$ cat config.mk
export PLATFORM = asap7
export DESIGN_NAME = ram_arbiter_flat
export DESIGN_NICKNAME = d
export VERILOG_FILES = /design/src/rtl/ram_arbiter_pkg.sv /design/src/rtl/ram_arbiter_if.sv /design/src/rtl/arb_wait_counter.sv /design/src/rtl/ram_arbiter.sv /design/src/flat_wrapper.sv
export SDC_FILE = /design/constraint.sdc
export NUM_CORES = 1
export LEC_CHECK = 0
export ABC_AREA = 1
export BUFFER_PORTS_ARGS = -buffer_cell BUFx3_ASAP7_75t_R
export CAP_MARGIN = 40
export CORE_UTILIZATION = 34
export CORNER = BC
export DETAILED_ROUTE_END_ITERATION = 6
export GPL_TIMING_DRIVEN = 0
export PLACE_DENSITY = 0.78
export SYNTH_ARGS = -nofsm -noshare
export SYNTH_HDL_FRONTEND = slang
export SYNTH_SLANG_ARGS = --single-unit
$ cat constraint.sdc
# times in ps, capacitances in fF
create_clock -name clk -period 160 [get_ports clk]
set_input_delay 24 -clock clk [delete_from_list [all_inputs] [get_ports clk]]
set_output_delay 24 -clock clk [all_outputs]
set_load 5 [all_outputs]
$ cat src/rtl/ram_arbiter_pkg.sv
// Shared types and defaults for the data-RAM arbiter.
// Read owner encoding, CPU FSM states and bus widths.
package ram_arbiter_pkg;

    localparam int ADDR_W_DEF = 15;
    localparam int DATA_W_DEF = 16;
    localparam int WAIT_W     = 4;

    typedef enum logic [1:0] {
        OWN_NONE = 2'd0,
        OWN_CPU  = 2'd1,
        OWN_VID  = 2'd2
    } owner_e;

    typedef enum logic {
        ST_IDLE,
        ST_RD_WAIT
    } cpu_state_e;

endpackage

$ cat src/rtl/ram_arbiter_if.sv
// Bundle of CPU, video and RAM-side signals around the arbiter.
// slave = arbiter view, master = requesters and RAM view.
interface ram_arbiter_if
    import ram_arbiter_pkg::*;
#(
    parameter int ADDR_W = ADDR_W_DEF,
    parameter int DATA_W = DATA_W_DEF
);
    logic              cpu_req;
    logic              cpu_we;
    logic [ADDR_W-1:0] cpu_addr;
    logic [DATA_W-1:0] cpu_wdata;
    logic              cpu_ack;
    logic [DATA_W-1:0] cpu_rdata;
    logic              cpu_stall;

    logic              vid_req;
    logic [ADDR_W-1:0] vid_addr;
    logic              vid_gnt;
    logic              vid_rvalid;
    logic [DATA_W-1:0] vid_rdata;

    logic [ADDR_W-1:0] ram_addr;
    logic              ram_we;
    logic [DATA_W-1:0] ram_wdata;
    logic [DATA_W-1:0] ram_rdata;

    modport slave (
        input  cpu_req, cpu_we, cpu_addr, cpu_wdata,
        output cpu_ack, cpu_rdata, cpu_stall,
        input  vid_req, vid_addr,
        output vid_gnt, vid_rvalid, vid_rdata,
        output ram_addr, ram_we, ram_wdata,
        input  ram_rdata
    );

    modport master (
        output cpu_req, cpu_we, cpu_addr, cpu_wdata,
        input  cpu_ack, cpu_rdata, cpu_stall,
        output vid_req, vid_addr,
        input  vid_gnt, vid_rvalid, vid_rdata,
        input  ram_addr, ram_we, ram_wdata,
        output ram_rdata
    );

endinterface

$ cat src/rtl/arb_wait_counter.sv
// Saturating starvation counter for one requester.
// sat_o flags that the requester must now be served.
module arb_wait_counter
    import ram_arbiter_pkg::*;
#(
    parameter int MAX_WAIT = 4
) (
    input  logic clk,
    input  logic reset_n,
    input  logic inc_i,
    input  logic clr_i,
    output logic sat_o
);

    localparam logic [WAIT_W-1:0] MAX_C = WAIT_W'(MAX_WAIT);

    logic [WAIT_W-1:0] cnt_q;
    logic [WAIT_W-1:0] cnt_d;

    assign sat_o = (cnt_q >= MAX_C);

    // Clear wins over increment; hold once saturated
    always_comb begin
        cnt_d = cnt_q;
        if (clr_i) begin
            cnt_d = '0;
        end else if (inc_i && !sat_o) begin
            cnt_d = cnt_q + WAIT_W'(1);
        end
    end

    // Counter register
    always_ff @(posedge clk or negedge reset_n) begin
        if (!reset_n) begin
            cnt_q <= '0;
        end else begin
            cnt_q <= cnt_d;
        end
    end

endmodule

$ cat src/rtl/ram_arbiter.sv
// Arbitrates the single-port data RAM between CPU and video scanout.
// Optional RAM_ARBITER_STATS_EN adds stall/override statistics ports.
module ram_arbiter
    import ram_arbiter_pkg::*;
#(
    parameter int ADDR_W   = ADDR_W_DEF,
    parameter int DATA_W   = DATA_W_DEF,
    parameter int MAX_WAIT = 4
) (
    input  logic clk,
    input  logic reset_n,
    ram_arbiter_if.slave bus
`ifdef RAM_ARBITER_STATS_EN
    ,
    output logic [31:0] stat_cpu_stall_cnt,
    output logic [15:0] stat_vid_override_cnt
`endif
);

    cpu_state_e state_q, state_d;
    owner_e     rd_owner_q, rd_owner_d;

    logic              cpu_elig;
    logic              cpu_win;
    logic              vid_win;
    logic              vid_sat;
    logic              cpu_ack;
    logic [ADDR_W-1:0] ram_addr;
    logic              ram_we;
    logic [DATA_W-1:0] ram_wdata;

    arb_wait_counter #(
        .MAX_WAIT (MAX_WAIT)
    ) u_vid_wait (
        .clk     (clk),
        .reset_n (reset_n),
        .inc_i   (bus.vid_req && !vid_win),
        .clr_i   (vid_win || !bus.vid_req),
        .sat_o   (vid_sat)
    );

    // Grant, RAM mux and next-state; outputs forced idle while in reset
    always_comb begin
        state_d    = state_q;
        rd_owner_d = OWN_NONE;
        ram_addr   = '0;
        ram_we     = 1'b0;
        ram_wdata  = '0;

        cpu_elig = (state_q == ST_IDLE);
        vid_win  = reset_n && bus.vid_req &&
                   (!cpu_elig || !bus.cpu_req || vid_sat);
        cpu_win  = reset_n && cpu_elig && bus.cpu_req && !vid_win;

        unique case (1'b1)
            cpu_win: begin
                ram_addr  = bus.cpu_addr;
                ram_we    = bus.cpu_we;
                ram_wdata = bus.cpu_we ? bus.cpu_wdata : '0;
                if (!bus.cpu_we) begin
                    state_d    = ST_RD_WAIT;
                    rd_owner_d = OWN_CPU;
                end
            end
            vid_win: begin
                ram_addr   = bus.vid_addr;
                rd_owner_d = OWN_VID;
            end
            default: ;
        endcase

        if (state_q == ST_RD_WAIT) begin
            state_d = ST_IDLE;
        end

        cpu_ack = (cpu_win && bus.cpu_we) || (state_q == ST_RD_WAIT);
    end

    // CPU state and read-owner registers
    always_ff @(posedge clk or negedge reset_n) begin
        if (!reset_n) begin
            state_q    <= ST_IDLE;
            rd_owner_q <= OWN_NONE;
        end else begin
            state_q    <= state_d;
            rd_owner_q <= rd_owner_d;
        end
    end

    // Drive the bus from the arbitration result and read-return owner
    always_comb begin
        bus.ram_addr   = ram_addr;
        bus.ram_we     = ram_we;
        bus.ram_wdata  = ram_wdata;
        bus.cpu_ack    = cpu_ack;
        bus.cpu_stall  = bus.cpu_req && !cpu_ack;
        bus.cpu_rdata  = (state_q == ST_RD_WAIT) ? bus.ram_rdata : '0;
        bus.vid_gnt    = vid_win;
        bus.vid_rvalid = (rd_owner_q == OWN_VID);
        bus.vid_rdata  = (rd_owner_q == OWN_VID) ? bus.ram_rdata : '0;
    end

`ifdef RAM_ARBITER_STATS_EN
    logic [31:0] stall_cnt_q;
    logic [15:0] ovr_cnt_q;

    // Wrapping counters of CPU stall cycles and starvation overrides
    always_ff @(posedge clk or negedge reset_n) begin
        if (!reset_n) begin
            stall_cnt_q <= '0;
            ovr_cnt_q   <= '0;
        end else begin
            if (bus.cpu_req && !cpu_ack) begin
                stall_cnt_q <= stall_cnt_q + 32'd1;
            end
            if (vid_win && vid_sat && cpu_elig && bus.cpu_req) begin
                ovr_cnt_q <= ovr_cnt_q + 16'd1;
            end
        end
    end

    assign stat_cpu_stall_cnt    = stall_cnt_q;
    assign stat_vid_override_cnt = ovr_cnt_q;
`endif

endmodule

$ cat src/flat_wrapper.sv
// flat-port wrapper written by rule: the top's interface ports become plain ports
module ram_arbiter_flat import ram_arbiter_pkg::*;
#(
    parameter int ADDR_W   = ADDR_W_DEF,
    parameter int DATA_W   = DATA_W_DEF,
    parameter int MAX_WAIT = 4
)
  (clk, reset_n, bus_cpu_req, bus_cpu_we, bus_cpu_addr, bus_cpu_wdata, bus_cpu_ack, bus_cpu_rdata, bus_cpu_stall, bus_vid_req, bus_vid_addr, bus_vid_gnt, bus_vid_rvalid, bus_vid_rdata, bus_ram_addr, bus_ram_we, bus_ram_wdata, bus_ram_rdata);
  ram_arbiter_if #(.ADDR_W(ADDR_W), .DATA_W(DATA_W)) bus_i ();
  input  logic clk;
  input  logic reset_n;
  input wire logic [$bits(bus_i.cpu_req)-1:0] bus_cpu_req;
  input wire logic [$bits(bus_i.cpu_we)-1:0] bus_cpu_we;
  input wire logic [$bits(bus_i.cpu_addr)-1:0] bus_cpu_addr;
  input wire logic [$bits(bus_i.cpu_wdata)-1:0] bus_cpu_wdata;
  output wire logic [$bits(bus_i.cpu_ack)-1:0] bus_cpu_ack;
  output wire logic [$bits(bus_i.cpu_rdata)-1:0] bus_cpu_rdata;
  output wire logic [$bits(bus_i.cpu_stall)-1:0] bus_cpu_stall;
  input wire logic [$bits(bus_i.vid_req)-1:0] bus_vid_req;
  input wire logic [$bits(bus_i.vid_addr)-1:0] bus_vid_addr;
  output wire logic [$bits(bus_i.vid_gnt)-1:0] bus_vid_gnt;
  output wire logic [$bits(bus_i.vid_rvalid)-1:0] bus_vid_rvalid;
  output wire logic [$bits(bus_i.vid_rdata)-1:0] bus_vid_rdata;
  output wire logic [$bits(bus_i.ram_addr)-1:0] bus_ram_addr;
  output wire logic [$bits(bus_i.ram_we)-1:0] bus_ram_we;
  output wire logic [$bits(bus_i.ram_wdata)-1:0] bus_ram_wdata;
  input wire logic [$bits(bus_i.ram_rdata)-1:0] bus_ram_rdata;
  assign bus_i.cpu_req = bus_cpu_req;
  assign bus_i.cpu_we = bus_cpu_we;
  assign bus_i.cpu_addr = bus_cpu_addr;
  assign bus_i.cpu_wdata = bus_cpu_wdata;
  assign bus_cpu_ack = bus_i.cpu_ack;
  assign bus_cpu_rdata = bus_i.cpu_rdata;
  assign bus_cpu_stall = bus_i.cpu_stall;
  assign bus_i.vid_req = bus_vid_req;
  assign bus_i.vid_addr = bus_vid_addr;
  assign bus_vid_gnt = bus_i.vid_gnt;
  assign bus_vid_rvalid = bus_i.vid_rvalid;
  assign bus_vid_rdata = bus_i.vid_rdata;
  assign bus_ram_addr = bus_i.ram_addr;
  assign bus_ram_we = bus_i.ram_we;
  assign bus_ram_wdata = bus_i.ram_wdata;
  assign bus_i.ram_rdata = bus_ram_rdata;
  ram_arbiter #(.ADDR_W(ADDR_W), .DATA_W(DATA_W), .MAX_WAIT(MAX_WAIT)) u_core (.clk(clk), .reset_n(reset_n), .bus(bus_i));
endmodule
# --- Word-level counts from Yosys, hierarchy flattened ---
# Cells that the tools add are included.
word_totals:
  out_inout_bits: 68
  regBits: 7
  memories: 0
  latch_bits: 0
  mem_bits_rw: 0
  word_cells: 39
  mem_bits_ro: 0
classes:
  div_mod_pow: 0
  bitwise: 1
  n_shift: 0
  eq_ne: 1
  n_mul: 0
  muxes: 13
  addsub: 1
  reduce_logical: 19
  magnitude_cmp: 1
ops:
  columns: ["cell", "count"]
  rows:
  - ["two-way mux 16 bit", 4]
  - ["one-hot mux 15 bit (2 select lines)", 1]
  - ["logical AND 1 bit", 9]
  - ["two-way mux 4 bit", 2]
  - ["logical NOT 1 bit", 5]
  - ["two-way mux 1 bit", 5]
  - ["adder 4 x 1 -> 4 bit (second input constant)", 1]
  - ["greater-or-equal comparator 4 x 3 -> 1 bit (second input constant)", 1]
  - ["logical OR 1 bit", 4]
  - ["one-hot mux 2 bit (2 select lines)", 1]
  - ["equality test 2 bit (second input constant)", 1]
  - ["nonzero test 2 bit", 1]
  - ["NOT 1 bit", 1]

# --- Longest topological paths before layout ---
# Gate-level depths: netlist of the first run.
logic_depth:
  word_depth: 10
  mapped_depth: 6
  mapped_depth_nobuf: 6

# --- By module ---
# From an unflattened synthesis of the first run, not the netlist that was laid out.
hier_totals:
  cells_unflattened: 177
  hier_area_um2: 17.073
by_module_without_submodules:
  columns: ["module", "cells_per_inst", "area_each_um2", "instances", "seq_area_each_um2"]
  rows:
  - ["ram_arbiter", 156, 13.778, 1, 0.758]
  - ["arb_wait_counter", 21, 3.295, 1, 1.516]

# --- Worst setup path after synthesis of the first run ---
# OpenSTA, ideal clock, no wires.
synth_timing:
  path_kind: "reg2out"
  startpoint: "register u_core.u_vid_wait.cnt_q[2]"
  endpoint: "output port bus_ram_addr[10]"
  path_stages_with_launch: 7
  arrival_time_ps: 163.5
  slack_ps: -27.5
  path_cell_list: "DFFASRHQNx1 > NAND2x2 > INVx1 > AOI21x1 > BUFx12f > NAND2x2 > OAI21x1"
synth_via:
  elab_chain_len: 6
synth_rtl:
  columns: ["element", "line_no", "source"]
  rows:
  - ["start, declared", "arb_wait_counter.sv:17", "logic [WAIT_W-1:0] cnt_q;"]
  - ["start signal, assigned", "arb_wait_counter.sv:37", "cnt_q <= cnt_d;"]
  - ["greater-or-equal comparator 4 x 3 -> 1 bit (*)", "arb_wait_counter.sv:20", "assign sat_o = (cnt_q >= MAX_C);"]
  - ["logical OR 1 bit (*)", "ram_arbiter.sv:52", "(!cpu_elig || !bus.cpu_req || vid_sat);"]
  - ["logical AND 1 bit (*)", "ram_arbiter.sv:51", "vid_win = reset_n && bus.vid_req &&"]
  - ["named net bus_vid_gnt", "flat_wrapper.sv:21", "output wire logic [$bits(bus_i.vid_gnt)-1:0] bus_vid_gnt;"]
  - ["logical NOT 1 bit", "ram_arbiter.sv:53", "cpu_win = reset_n && cpu_elig && bus.cpu_req && !vid_win;"]
  - ["logical AND 1 bit", "ram_arbiter.sv:53", null]
  - ["one-hot mux 15 bit (2 select lines) (*)", "ram_arbiter.sv:55", "unique case (1'b1)"]
  - ["end, declared", "flat_wrapper.sv:24", "output wire logic [$bits(bus_i.ram_addr)-1:0] bus_ram_addr;"]
# Mark *: on every way through the listed nets, which the timed path passes. The rest lies on a longest branch.

# --- Final worst setup path of the first run ---
layout_timing:
  startpoint: "register u_core.state_q"
  endpoint: "output port bus_ram_addr[5]"
layout_via:
  elab_chain_len: 6
layout_rtl:
  columns: ["element", "line_no", "source"]
  rows:
  - ["start, declared", "ram_arbiter.sv:20", "cpu_state_e state_q, state_d;"]
  - ["start signal, assigned", "ram_arbiter.sv:85", "state_q <= state_d;"]
  - ["logical OR 1 bit (2 in series)", "ram_arbiter.sv:52", null]
  - ["logical AND 1 bit", "ram_arbiter.sv:51", null]
  - ["logical NOT 1 bit", "ram_arbiter.sv:53", null]
  - ["logical AND 1 bit", "ram_arbiter.sv:53", null]
  - ["one-hot mux 15 bit (2 select lines) (*)", "ram_arbiter.sv:55", null]
# Mark *: on every way between the ends. The rest lies on a longest branch, timed or not.

==> results of run 1 <==
[sequential cells by signal, summed over array words and instances, names as in the netlist]
register                 flops
u_core.u_vid_wait.cnt_q      4
u_core.state_q               1
u_core.rd_owner_q            1
[cell usage in the layout (no fill, tap or decap)]
| cell | n |
|---|---|
| BUFx2 | 6 |
| BUFx12f | 6 |
| INVx1 | 37 |
| NOR2x1 | 3 |
| BUFx6f | 34 |
| NOR2x2 | 4 |
| AO21x1 | 1 |
| OAI21x1 | 18 |
| AND3x1 | 16 |
| OR3x1 | 1 |
| AOI211x1 | 1 |
| NAND2x2 | 11 |
| INVx6 | 1 |
| TIEHIx1 | 6 |
| NOR3x1 | 13 |
| AOI21x1 | 4 |
| NAND2x1 | 8 |
| NAND3x1 | 1 |
| BUFx4f | 1 |
| AND2x4 | 17 |
| XOR2x2 | 1 |
| INVx2 | 2 |
| NOR3x2 | 3 |
| DFFASRHQNx1 | 6 |
| BUFx3 | 119 |
[what timing repair did]
item | in CTS | in global routing
pin swaps | 21 | 1
gates resized for setup | 91 | 11
setup buffers | 15 | 2
gates cloned | 3 | 0
endpoints found under the hold margin | 6 | 0
hold buffers | 1 | 0
endpoints found under the setup margin | 65 | 69
[final timing paths]
kind | cells past startpoint | slack (ps) | to | startpoint
max in group asynchronous | 2 | 142 | u_core.rd_owner_q[1]$_DFF_PN0_ | reset_n
hold reg to reg | 2 | 52 | u_core.u_vid_wait.cnt_q[2]$_DFFE_PN0P_ | u_core.u_vid_wait.cnt_q[0]$_DFFE_PN0P_
hold / removal | 2 | 6 | u_core.u_vid_wait.cnt_q[0]$_DFFE_PN0P_ | reset_n
setup / recovery | 7 | -49 | bus_ram_addr[5] | u_core.state_q$_DFF_PN0_
setup reg to reg | 8 | -2 | u_core.u_vid_wait.cnt_q[3]$_DFFE_PN0P_ | u_core.state_q$_DFF_PN0_
min in group clk | 2 | 6 | u_core.state_q$_DFF_PN0_ | bus_cpu_we
[stage by stage]
| stage | instances | hold WS (ps) | total power, mW | setup WS [ps] | TNS (ps) |
|---|---|---|---|---|---|
| floorplan | 163 | 7.097 | 0.1706 | -27.05 | -761.0 |
| global placement | 347 | 24.64 | 0.2709 | -50.90 | -1545 |
| detailed placement | 347 | 25.07 | 0.2722 | -51.09 | -1595 |
| CTS | 369 | 6.044 | 0.3533 | -48.53 | -2642 |
| global route | 370 | 5.850 | 0.3699 | -55.22 | -3097 |
| finish | 370 | 6.016 | 0.3594 | -49.37 | -2742 |
[final cells by class]
type	instances	area [µm²]	area share, %
flip-flops and latches	6	2.274	6.220
repair buffers	154	15.64	42.78
multi-input cells	102	13.22	36.16
plain buffers	9	1.633	4.466
well taps	50	1.458	3.987
clock buffers	3	0.2187	0.5981
inverters	40	1.852	5.064
tie cells	6	0.2624	0.7177
[power groups by stage]
stage	combinational (mW)	clock, mW	sequential (mW)
2_1_floorplan	0.129	0	0.0413
3_3_place_gp	0.230	0	0.0414
3_5_place_dp	0.231	0	0.0415
4_1_cts	0.267	0.0453	0.0408
5_1_grt	0.281	0.0474	0.0413
6_report	0.273	0.0455	0.0412
[metal layers]
layer	vias to the layer above	track usage (%)
M1	799	-
M2	907	15.89
M3	171	17.30
M4	48	6.458
M5	0	4.089
M6	0	0
M7	-	0
[synth_stat cells]
library cell / count / area (µm²)
INVx1: 40 / 1.750
OAI21x1: 18 / 2.100
AND2x2: 16 / 1.400
AND3x1: 16 / 1.400
NOR3x1: 16 / 2.566
NAND2x2: 11 / 1.604
NAND2x1: 8 / 0.6998
DFFASRHQNx1: 6 / 2.274
NOR2x1: 6 / 0.5249
AOI21x1: 4 / 0.4666
BUFx2: 4 / 0.2916
BUFx6f: 3 / 0.4374
AND2x4: 1 / 0.1458
AO21x1: 1 / 0.08748
AOI211x1: 1 / 0.1750
BUFx12f: 1 / 0.2624
BUFx3: 1 / 0.08748
NAND3x1: 1 / 0.1604
NOR2x2: 1 / 0.1458
OR3x1: 1 / 0.08748
TIEHIx1: 1 / 0.04374
XOR2x2: 1 / 0.1604
[worst max-delay path, stage by stage (launching register included)]
cell and delay, ps:
DFFASRHQNx1 51, BUFx6f 17, AND2x4 13, AOI21x1 13
BUFx12f 20, NAND2x2 11, OAI21x1 8, BUFx3 17
[logic make-up after synthesis]
kind of cell	count (synthesis)	share of synthesized area [%]
xor+xnor	1	0.9507
flops	6	13.48
other cells	1	0.2593
buf+inv	49	16.77
compound gates	24	16.77
simple gates	77	51.77
==> impl_metrics.env, run 1 <==
export IMPL_grt_max_degree=12
export IMPL_layout_drive_gt1_share_pct=64.06
export IMPL_cp_max_fo=11
export IMPL_drt_wl_total_um=596
export IMPL_numCtsBuffers=3
export IMPL_maxSlewViolCount=0
export IMPL_fill_cells=241
export IMPL_hpwl_um=470.5
export IMPL_relSlewSlack_pct=75.76
export IMPL_worstSetupStartpointType="register"
export IMPL_powerDensity_nw_per_um2=9828
export IMPL_top_layer="M5"
export IMPL_wl_m2_um=186
export IMPL_layout_min_cycle_time_ps=209.4
export IMPL_syn2layout_area_growth_pct=116.8
export IMPL_p_int_mw=0.2002
export IMPL_p_clk_share_pct=12.6
export IMPL_worst_pin_slew_ps=77.58
export IMPL_cts_root_buf="BUFx2"
export IMPL_syn_area_per_cell_um2=0.1068
export IMPL_cts_sinks=6
export IMPL_yosys_warnings=1
export IMPL_path_clk_slew_ps=9
export IMPL_cts_tree="done"
export IMPL_clock_skew_ps=1.085
export IMPL_insertion_delay_ps=27
export IMPL_pin_count=135
export IMPL_drc=0
export IMPL_postLayoutCellArea_um2=36.57
export IMPL_die_area_um2=81.78
export IMPL_die_width_um=9.043
export IMPL_grt_pass1_wl_um=912
export IMPL_port_buffers=134
export IMPL_switching_share_pct=44.30
export IMPL_placed_cell_area_um2=30.78
export IMPL_cp_required_ps=136
export IMPL_core_area_um2=47.02
export IMPL_grt_pass1_vias=1966
export IMPL_final_nets=389
export IMPL_start_util_pct=35.88
export IMPL_yosysUniqueCellTypes=22
export IMPL_num_rows=25
export IMPL_ys_ff_latch=6
export IMPL_grt_use_total_pct=8.897
export IMPL_p_leak_nw=28.71
export IMPL_crit_type="reg2out"
export IMPL_wire_per_inst_um=1.611
export IMPL_dr_pass1_iters=3
export IMPL_ys_seq_area_share_pct=13.48
export IMPL_fp_dieH_um=9.043
export IMPL_cp_arrival_ps=185
export IMPL_antenna_left=0
export IMPL_grt_remaining_overflow=0
export IMPL_postSynthCellCount=158
export IMPL_n_antenna_cell=0
export IMPL_htreeDepth=1
export IMPL_finalHoldViolCount=0
export IMPL_cts_buffer_depth=2
export IMPL_cp_end_kind="output pin"
export IMPL_seq_power_share_pct=11.5
export IMPL_synth_area_um2=16.87
export IMPL_fin_crit_sh_pct=130.9
export IMPL_vdd_ir_drop_max_mv=2.505
export IMPL_finalSetupViolations=69
export IMPL_violations="negative setup slack"
export IMPL_final_core_util_pct=77.77
export IMPL_setup_ws_ps=-49.37
export IMPL_rsz0062_at_grt="yes"
export IMPL_run_status="finished, violations left"
export IMPL_vias=1925
export IMPL_netSwitchingPower_mw=0.1592
export IMPL_drt_iter0_drc=19
export IMPL_dr_wl_m3_um=252
export IMPL_viasPerCell=5.203
export IMPL_cap_violations=0
export IMPL_dr_wl_m4_um=106
export IMPL_fmax_mhz=4776
export IMPL_holdCritPathClass="in2async"
export IMPL_place_congestion=0.5433
export IMPL_pwr_share_comb_pct=75.9
Note: power is estimated with default switching activity, not from simulation.
==> run 2: changes to the inputs <==
- SETUP_SLACK_MARGIN: not set -> 50.0
==> run 2 against run 1 <==
Compared with the run above: the run still ends with negative setup slack unresolved; worst hold slack got worse by 2.9 ps; non-clock buffer count increased by 3; global-route usage increased by 0.56 points; register-to-register slack got worse by 7 ps; largest power group unchanged.
==> impl_metrics.env, run 2 (synthesized netlist as in run 1, its figures left out) <==
export IMPL_htreeDepth=1
export IMPL_relSlewSlack_pct=75.66
export IMPL_cpPeakStageDelay_ps=51
export IMPL_layout_min_cycle_time_ps=213.0
export IMPL_worst_pin_slew_ps=77.89
export IMPL_worstHoldStart="bus_cpu_we"
export IMPL_drc=0
export IMPL_grt_remaining_overflow=0
export IMPL_r2r_start="u_core.state_q$_DFF_PN0_"
export IMPL_grt_max_degree=11
export IMPL_viasPerCell=5.311
export IMPL_port_buffers=134
export IMPL_gr_usage_m4_pct=7.448
export IMPL_layout_common_cells="BUFx3, BUFx6f, INVx1, OAI21x1"
export IMPL_final_nets=392
export IMPL_die_area_um2=81.78
export IMPL_finalSetupViolations=69
export IMPL_worstSetupStartpointType="register"
export IMPL_finalHoldViolCount=0
export IMPL_cap_violations=0
export IMPL_dpl_worst_slack_ps=-48.56
export IMPL_hpwl_um=487.8
export IMPL_cp_required_ps=136
export IMPL_m3_usage_pct=18.70
export IMPL_p_leak_nw=32.69
export IMPL_cp_cell_sequence="BUFx6f, AND2x4, AOI21x1, BUFx12, NAND2x2, OAI21x1, BUFx3"
export IMPL_run_status="finished, violations left"
export IMPL_layout_drive_gt1_share_pct=71.21
export IMPL_powerDensity_nw_per_um2=9495
export IMPL_holdCritPathClass="in2reg"
export IMPL_violations="negative setup slack"
export IMPL_clock_skew_ps=1.144
export IMPL_numCtsBuffers=3
export IMPL_reg2regPathDepth=8
export IMPL_cp_max_fo=6
export IMPL_largest_reg_flops=4
export IMPL_drt_wl_total_um=680
export IMPL_start_util_pct=35.88
export IMPL_grt_pass1_wl_um=963
export IMPL_rsz0062_at_grt="yes"
export IMPL_hold_slack_ps=3.112
export IMPL_busiest_layer="M3"
export IMPL_syn2layout_area_growth_pct=136.1
export IMPL_place_congestion=0.5485
export IMPL_reg_top3="u_core.u_vid_wait.cnt_q (4), u_core.rd_owner_q (1), u_core.state_q (1)"
export IMPL_top_register="u_core.u_vid_wait.cnt_q"
export IMPL_cts_sinks=6
export IMPL_antenna_left=0
export IMPL_cp_end_kind="output pin"
export IMPL_num_rows=25
export IMPL_maxSlewViolCount=0
export IMPL_grt_use_total_pct=9.458
export IMPL_insertion_delay_ps=27
export IMPL_fp_dieH_um=9.043
export IMPL_cts_root_buf="BUFx2"
export IMPL_fmax_mhz=4694
export IMPL_vias=1981
export IMPL_fin_crit_sh_pct=133.1
export IMPL_setup_ws_ps=-53.03
export IMPL_use_m2_pct=16.67
export IMPL_grt_pass1_vias=1997
export IMPL_path_clk_slew_ps=10
export IMPL_dr_pass1_iters=2
export IMPL_crit_start="u_core.state_q$_DFF_PN0_"
export IMPL_hold_depth=2
export IMPL_wire_per_inst_um=1.823
export IMPL_n_antenna_cell=0
export IMPL_die_width_um=9.043
export IMPL_core_area_um2=47.02
export IMPL_cts_tree="done"
export IMPL_cp_arrival_ps=189
export IMPL_crit_path_top_delay_cell="DFFASRHQNx1"
export IMPL_vdd_ir_drop_max_mv=2.792
export IMPL_cts_buffer_depth=2
export IMPL_final_common_cell="BUFx3"
export IMPL_crit_type="reg2out"
export IMPL_drt_iter0_drc=16
export IMPL_pin_count=135
## run 2: cell count changes in the layout (fill, tap and decap cells not counted)
| cell | previous run | this run |
|---|---|---|
| AND3x1 | 16 | 0 |
| BUFx6f | 34 | 50 |
| AND3x4 | 0 | 13 |
| BUFx3 | 119 | 107 |
| NAND2x1 | 8 | 2 |
| NAND2x2 | 11 | 17 |
| AND3x2 | 0 | 3 |
| BUFx12 | 0 | 1 |
| BUFx2 | 6 | 5 |
| BUFx4f | 1 | 0 |
| INVx6 | 1 | 0 |
| INVx8 | 0 | 1 |
## run 2: path summary, 6_finish.rpt
kind	endpoint	slack, ps
setup / recovery	bus_ram_addr[8]	-53
setup reg to reg	u_core.u_vid_wait.cnt_q[3]$_DFFE_PN0P_	-8
hold / removal	u_core.state_q$_DFF_PN0_	3
max in group asynchronous	u_core.u_vid_wait.cnt_q[1]$_DFFE_PN0P_	142
min in group asynchronous	u_core.u_vid_wait.cnt_q[0]$_DFFE_PN0P_	6
hold reg to reg	u_core.u_vid_wait.cnt_q[2]$_DFFE_PN0P_	51
## run 2: cell type report
cell class / instances / area [µm²]
Fill cell: 193 / 7.188
Inverter: 40 / 1.881
Multi-Input combinational cell: 102 / 15.13
Tap cell: 50 / 1.458
Buffer: 9 / 1.502
Clock buffer: 3 / 0.2187
Tie cell: 6 / 0.2624
Timing Repair Buffer: 157 / 17.10
Sequential cell: 6 / 2.274
## run 2: power breakdown
part / switching (mW) / internal, mW / leakage, nW
registers: 0.00247 / 0.0384 / 0.623
logic: 0.144 / 0.148 / 31.9
clock network: 0.0207 / 0.0249 / 0.130
total: 0.167 / 0.211 / 32.7
## run 2: per-stage QoR
stage / total power [mW] / setup TNS (ps) / cell area (µm²) / instances / utilization, %
after floorplan: 0.1796 / -760.6 / 19.13 / 163 / -
after global placement: 0.2817 / -1412 / 32.31 / 347 / 68.71
after detailed placement: 0.2830 / -1440 / 32.31 / 347 / 68.71
after CTS: 0.3648 / -2903 / 37.89 / 370 / 80.59
after global routing: 0.3894 / -3337 / 39.83 / 373 / 84.71
final: 0.3782 / -2948 / 39.83 / 373 / 84.71
## run 2: timing repair
action	in CTS	in global routing
hold buffers	1	0
pin swaps	11	12
endpoints found under the setup margin	74	74
setup buffers	16	3
resized for setup	110	20
hold endpoints to repair	6	0
cloned	3	0
## run 2: metal layers
metal	wire, µm	up-vias
M7	0	-
M6	0	0
M5	47	0
M4	120	43
M3	297	171
M2	214	963
M1	-	804
## run 2: critical path: cells and delay by family, from the launching register on
family | cells | cell delay (ps)
AOI/OAI and AO/OA | 2 | 23
and+or+nand+nor | 2 | 20
buffers and inverters | 3 | 63
DFF | 1 | 51
==> run 3: changes to the inputs <==
- CORE_UTILIZATION: 34 -> 38
- PLACE_DENSITY: 0.78 -> 0.82
- clock period: 160 -> 200 ps (I/O delays scaled with it)
==> run 3 against run 2 <==
Compared with the run above: the flow still finishes with violations (negative setup slack); core utilization is 13 points higher; first-iteration DRC count increased by 13%; non-clock buffer count grew 4; die area is 8.2% lower.
==> impl_metrics.env, run 3 (synthesized netlist as in run 1, its figures left out) <==
export IMPL_grt_remaining_overflow=0
export IMPL_maxSlewViolCount=0
export IMPL_largest_reg_flops=4
export IMPL_worstSetupStartpointType="register"
export IMPL_final_common_cell="BUFx3"
export IMPL_fmax_mhz=4428
export IMPL_seq_power_share_pct=10.0
export IMPL_vias=2403
export IMPL_n_antenna_cell=0
export IMPL_switching_share_pct=46.18
export IMPL_place_congestion=0.5435
export IMPL_core_area_um2=42.69
export IMPL_syn2layout_area_growth_pct=147.6
export IMPL_die_width_um=8.662
export IMPL_cpMostUsedCell="BUFx6f"
export IMPL_r2r_end="u_core.u_vid_wait.cnt_q[3]$_DFFE_PN0P_"
export IMPL_power_total_mw=0.3315
export IMPL_crit_path_end="bus_ram_wdata[8]"
export IMPL_hold_slack_ps=10.15
export IMPL_layout_drive_gt1_share_pct=72.17
export IMPL_rsz0062_at_grt="yes"
export IMPL_crit_type="reg2out"
export IMPL_cap_violations=0
export IMPL_worst_pin_slew_ps=116.5
export IMPL_p_int_mw=0.1784
export IMPL_drt_wl_total_mm=1.069
export IMPL_relSlewSlack_pct=63.60
export IMPL_cp_cell_sequence="NAND2x2, NOR2x2, OAI21x1, BUFx6f, BUFx12f, NOR3x2, BUFx6f"
export IMPL_setup_ws_ps=-25.85
export IMPL_cp_required_ps=170
export IMPL_placed_cells=345
export IMPL_violations="negative setup slack"
export IMPL_num_rows=24
export IMPL_cp_arrival_ps=196
export IMPL_p_clk_share_pct=11.4
export IMPL_powerDensity_nw_per_um2=7935
export IMPL_final_cells=375
export IMPL_cts_buffer_depth=2
export IMPL_start_util_pct=39.52
export IMPL_cts_root_buf="BUFx2"
export IMPL_die_area_um2=75.03
export IMPL_cts_tree="done"
export IMPL_htreeDepth=1
export IMPL_port_buffers=134
export IMPL_drt_iter0_drc=18
export IMPL_cpPeakStageDelay_ps=52
export IMPL_layout_common_cells="BUFx3, BUFx6f, INVx1, OAI21x1, AND2x4"
export IMPL_layout_min_cycle_time_ps=225.9
export IMPL_dr_pass1_iters=4
export IMPL_run_status="finished, violations left"
export IMPL_r2r_start="u_core.state_q$_DFF_PN0_"
export IMPL_pwr_share_comb_pct=78.6
export IMPL_p_leak_nw=34.57
export IMPL_fin_crit_sh_pct=112.9
export IMPL_grt_pass1_wl_mm=1.195
export IMPL_final_nets=396
export IMPL_finalSetupViolations=66
export IMPL_holdCritPathClass="in2async"
export IMPL_drc=0
export IMPL_path_clk_slew_ps=10
export IMPL_r2r_slack_ps=15
export IMPL_wire_per_inst_um=2.851
export IMPL_grt_use_total_pct=12.93
export IMPL_antenna_left=0
export IMPL_viasPerCell=6.408
export IMPL_netSwitchingPower_mw=0.1531
export IMPL_hpwl_um=471.2
export IMPL_reg_top3="u_core.u_vid_wait.cnt_q (4), u_core.rd_owner_q (1), u_core.state_q (1)"
export IMPL_crit_path_top_delay_cell="DFFASRHQNx1"
export IMPL_finalHoldViolCount=0
export IMPL_cp_max_fo=6
export IMPL_grt_max_degree=11
export IMPL_numCtsBuffers=3
export IMPL_clock_skew_ps=1.449
export IMPL_reg2regPathDepth=9
export IMPL_fp_dieH_um=8.662
export IMPL_pin_count=135
export IMPL_insertion_delay_ps=27
export IMPL_cp_end_kind="output pin"
export IMPL_crit_start="u_core.state_q$_DFF_PN0_"
export IMPL_top_register="u_core.u_vid_wait.cnt_q"
export IMPL_grt_pass1_vias=2228
export IMPL_cts_sinks=6
export IMPL_vdd_ir_drop_max_mv=1.798
## run 3: cell types whose count changed in the layout (fill, tap and decap cells not counted)
cell / previous run / this run
BUFx4f: 0 / 1
NOR3x1: 13 / 4
BUFx12f: 6 / 10
AND3x4: 13 / 10
AND3x1: 0 / 6
BUFx2: 5 / 4
BUFx3: 107 / 104
NOR3x2: 3 / 12
NAND2x1: 2 / 3
AND3x2: 3 / 0
BUFx6f: 50 / 53
NAND2x2: 17 / 16
## run 3: worst min-delay path by stage
stage / to / slack [ps] / cells after the start
2_1_floorplan: u_core.rd_owner_q[1]$_DFF_PN0_ / 13 / 0
3_3_place_gp: u_core.u_vid_wait.cnt_q[3]$_DFFE_PN0P_ / 30 / 1
3_5_place_dp: u_core.u_vid_wait.cnt_q[2]$_DFFE_PN0P_ / 30 / 1
4_1_cts: u_core.state_q$_DFF_PN0_ / 11 / 2
5_1_grt: u_core.u_vid_wait.cnt_q[2]$_DFFE_PN0P_ / 10 / 2
6_report: u_core.u_vid_wait.cnt_q[0]$_DFFE_PN0P_ / 10 / 2
## run 3: layout make-up
class | count | area, µm²
Tie cell | 6 | 0.2624
Buffer | 9 | 1.750
Multi-Input combinational cell | 102 | 15.86
Tap cell | 48 | 1.400
Timing Repair Buffer | 161 | 18.12
Inverter | 40 | 1.881
Fill cell | 43 | 0.9185
Clock buffer | 3 | 0.2187
Sequential cell | 6 | 2.274
## run 3: power groups by stage
stage / clock network, mW / logic (mW) / registers [mW]
after floorplan: 0 / 0.105 / 0.0330
after global placement: 0 / 0.185 / 0.0331
after detailed placement: 0 / 0.186 / 0.0331
after CTS: 0.0361 / 0.233 / 0.0326
after global routing: 0.0387 / 0.265 / 0.0331
final: 0.0379 / 0.261 / 0.0331
## run 3: worst max-delay path, delay by kind of cell, from the launching register on
| kind | cells | cell delay [ps] |
|---|---|---|
| flops | 1 | 52 |
| simple gates | 3 | 42 |
| compound gates | 1 | 15 |
| buf+inv | 3 | 55 |
## run 3: per-stage QoR
stage | util [%] | setup WS [ps] | cell area [µm²] | setup TNS [ps]
3_3_place_gp | 72.47 | -10.99 | 30.94 | -246.9
2_1_floorplan | - | 7.301 | 17.82 | 0
6_report | 97.85 | -25.85 | 41.77 | -1001
5_1_grt | 97.85 | -29.75 | 41.77 | -1201
3_5_place_dp | 72.47 | -11.91 | 30.94 | -269.0
4_1_cts | 91.33 | -18.13 | 38.99 | -539.1
## run 3: layer usage
layer	GRT usage, %	up-vias	wire [µm]
M1	-	804	-
M7	0	-	0
M3	27.31	289	542
M5	6.956	2	100
M2	20.68	1225	282
M6	0	0	0
M4	8.111	83	143
## run 3: repair_timing
| action | 4_1_cts | 5_1_grt |
|---|---|---|
| setup buffers | 17 | 4 |
| pin swaps | 21 | 7 |
| gates cloned | 5 | 0 |
| endpoints found under the setup margin | 71 | 70 |
| gates resized for setup | 122 | 49 |
| hold endpoints to repair | 6 | 0 |
| hold buffers | 1 | 0 |
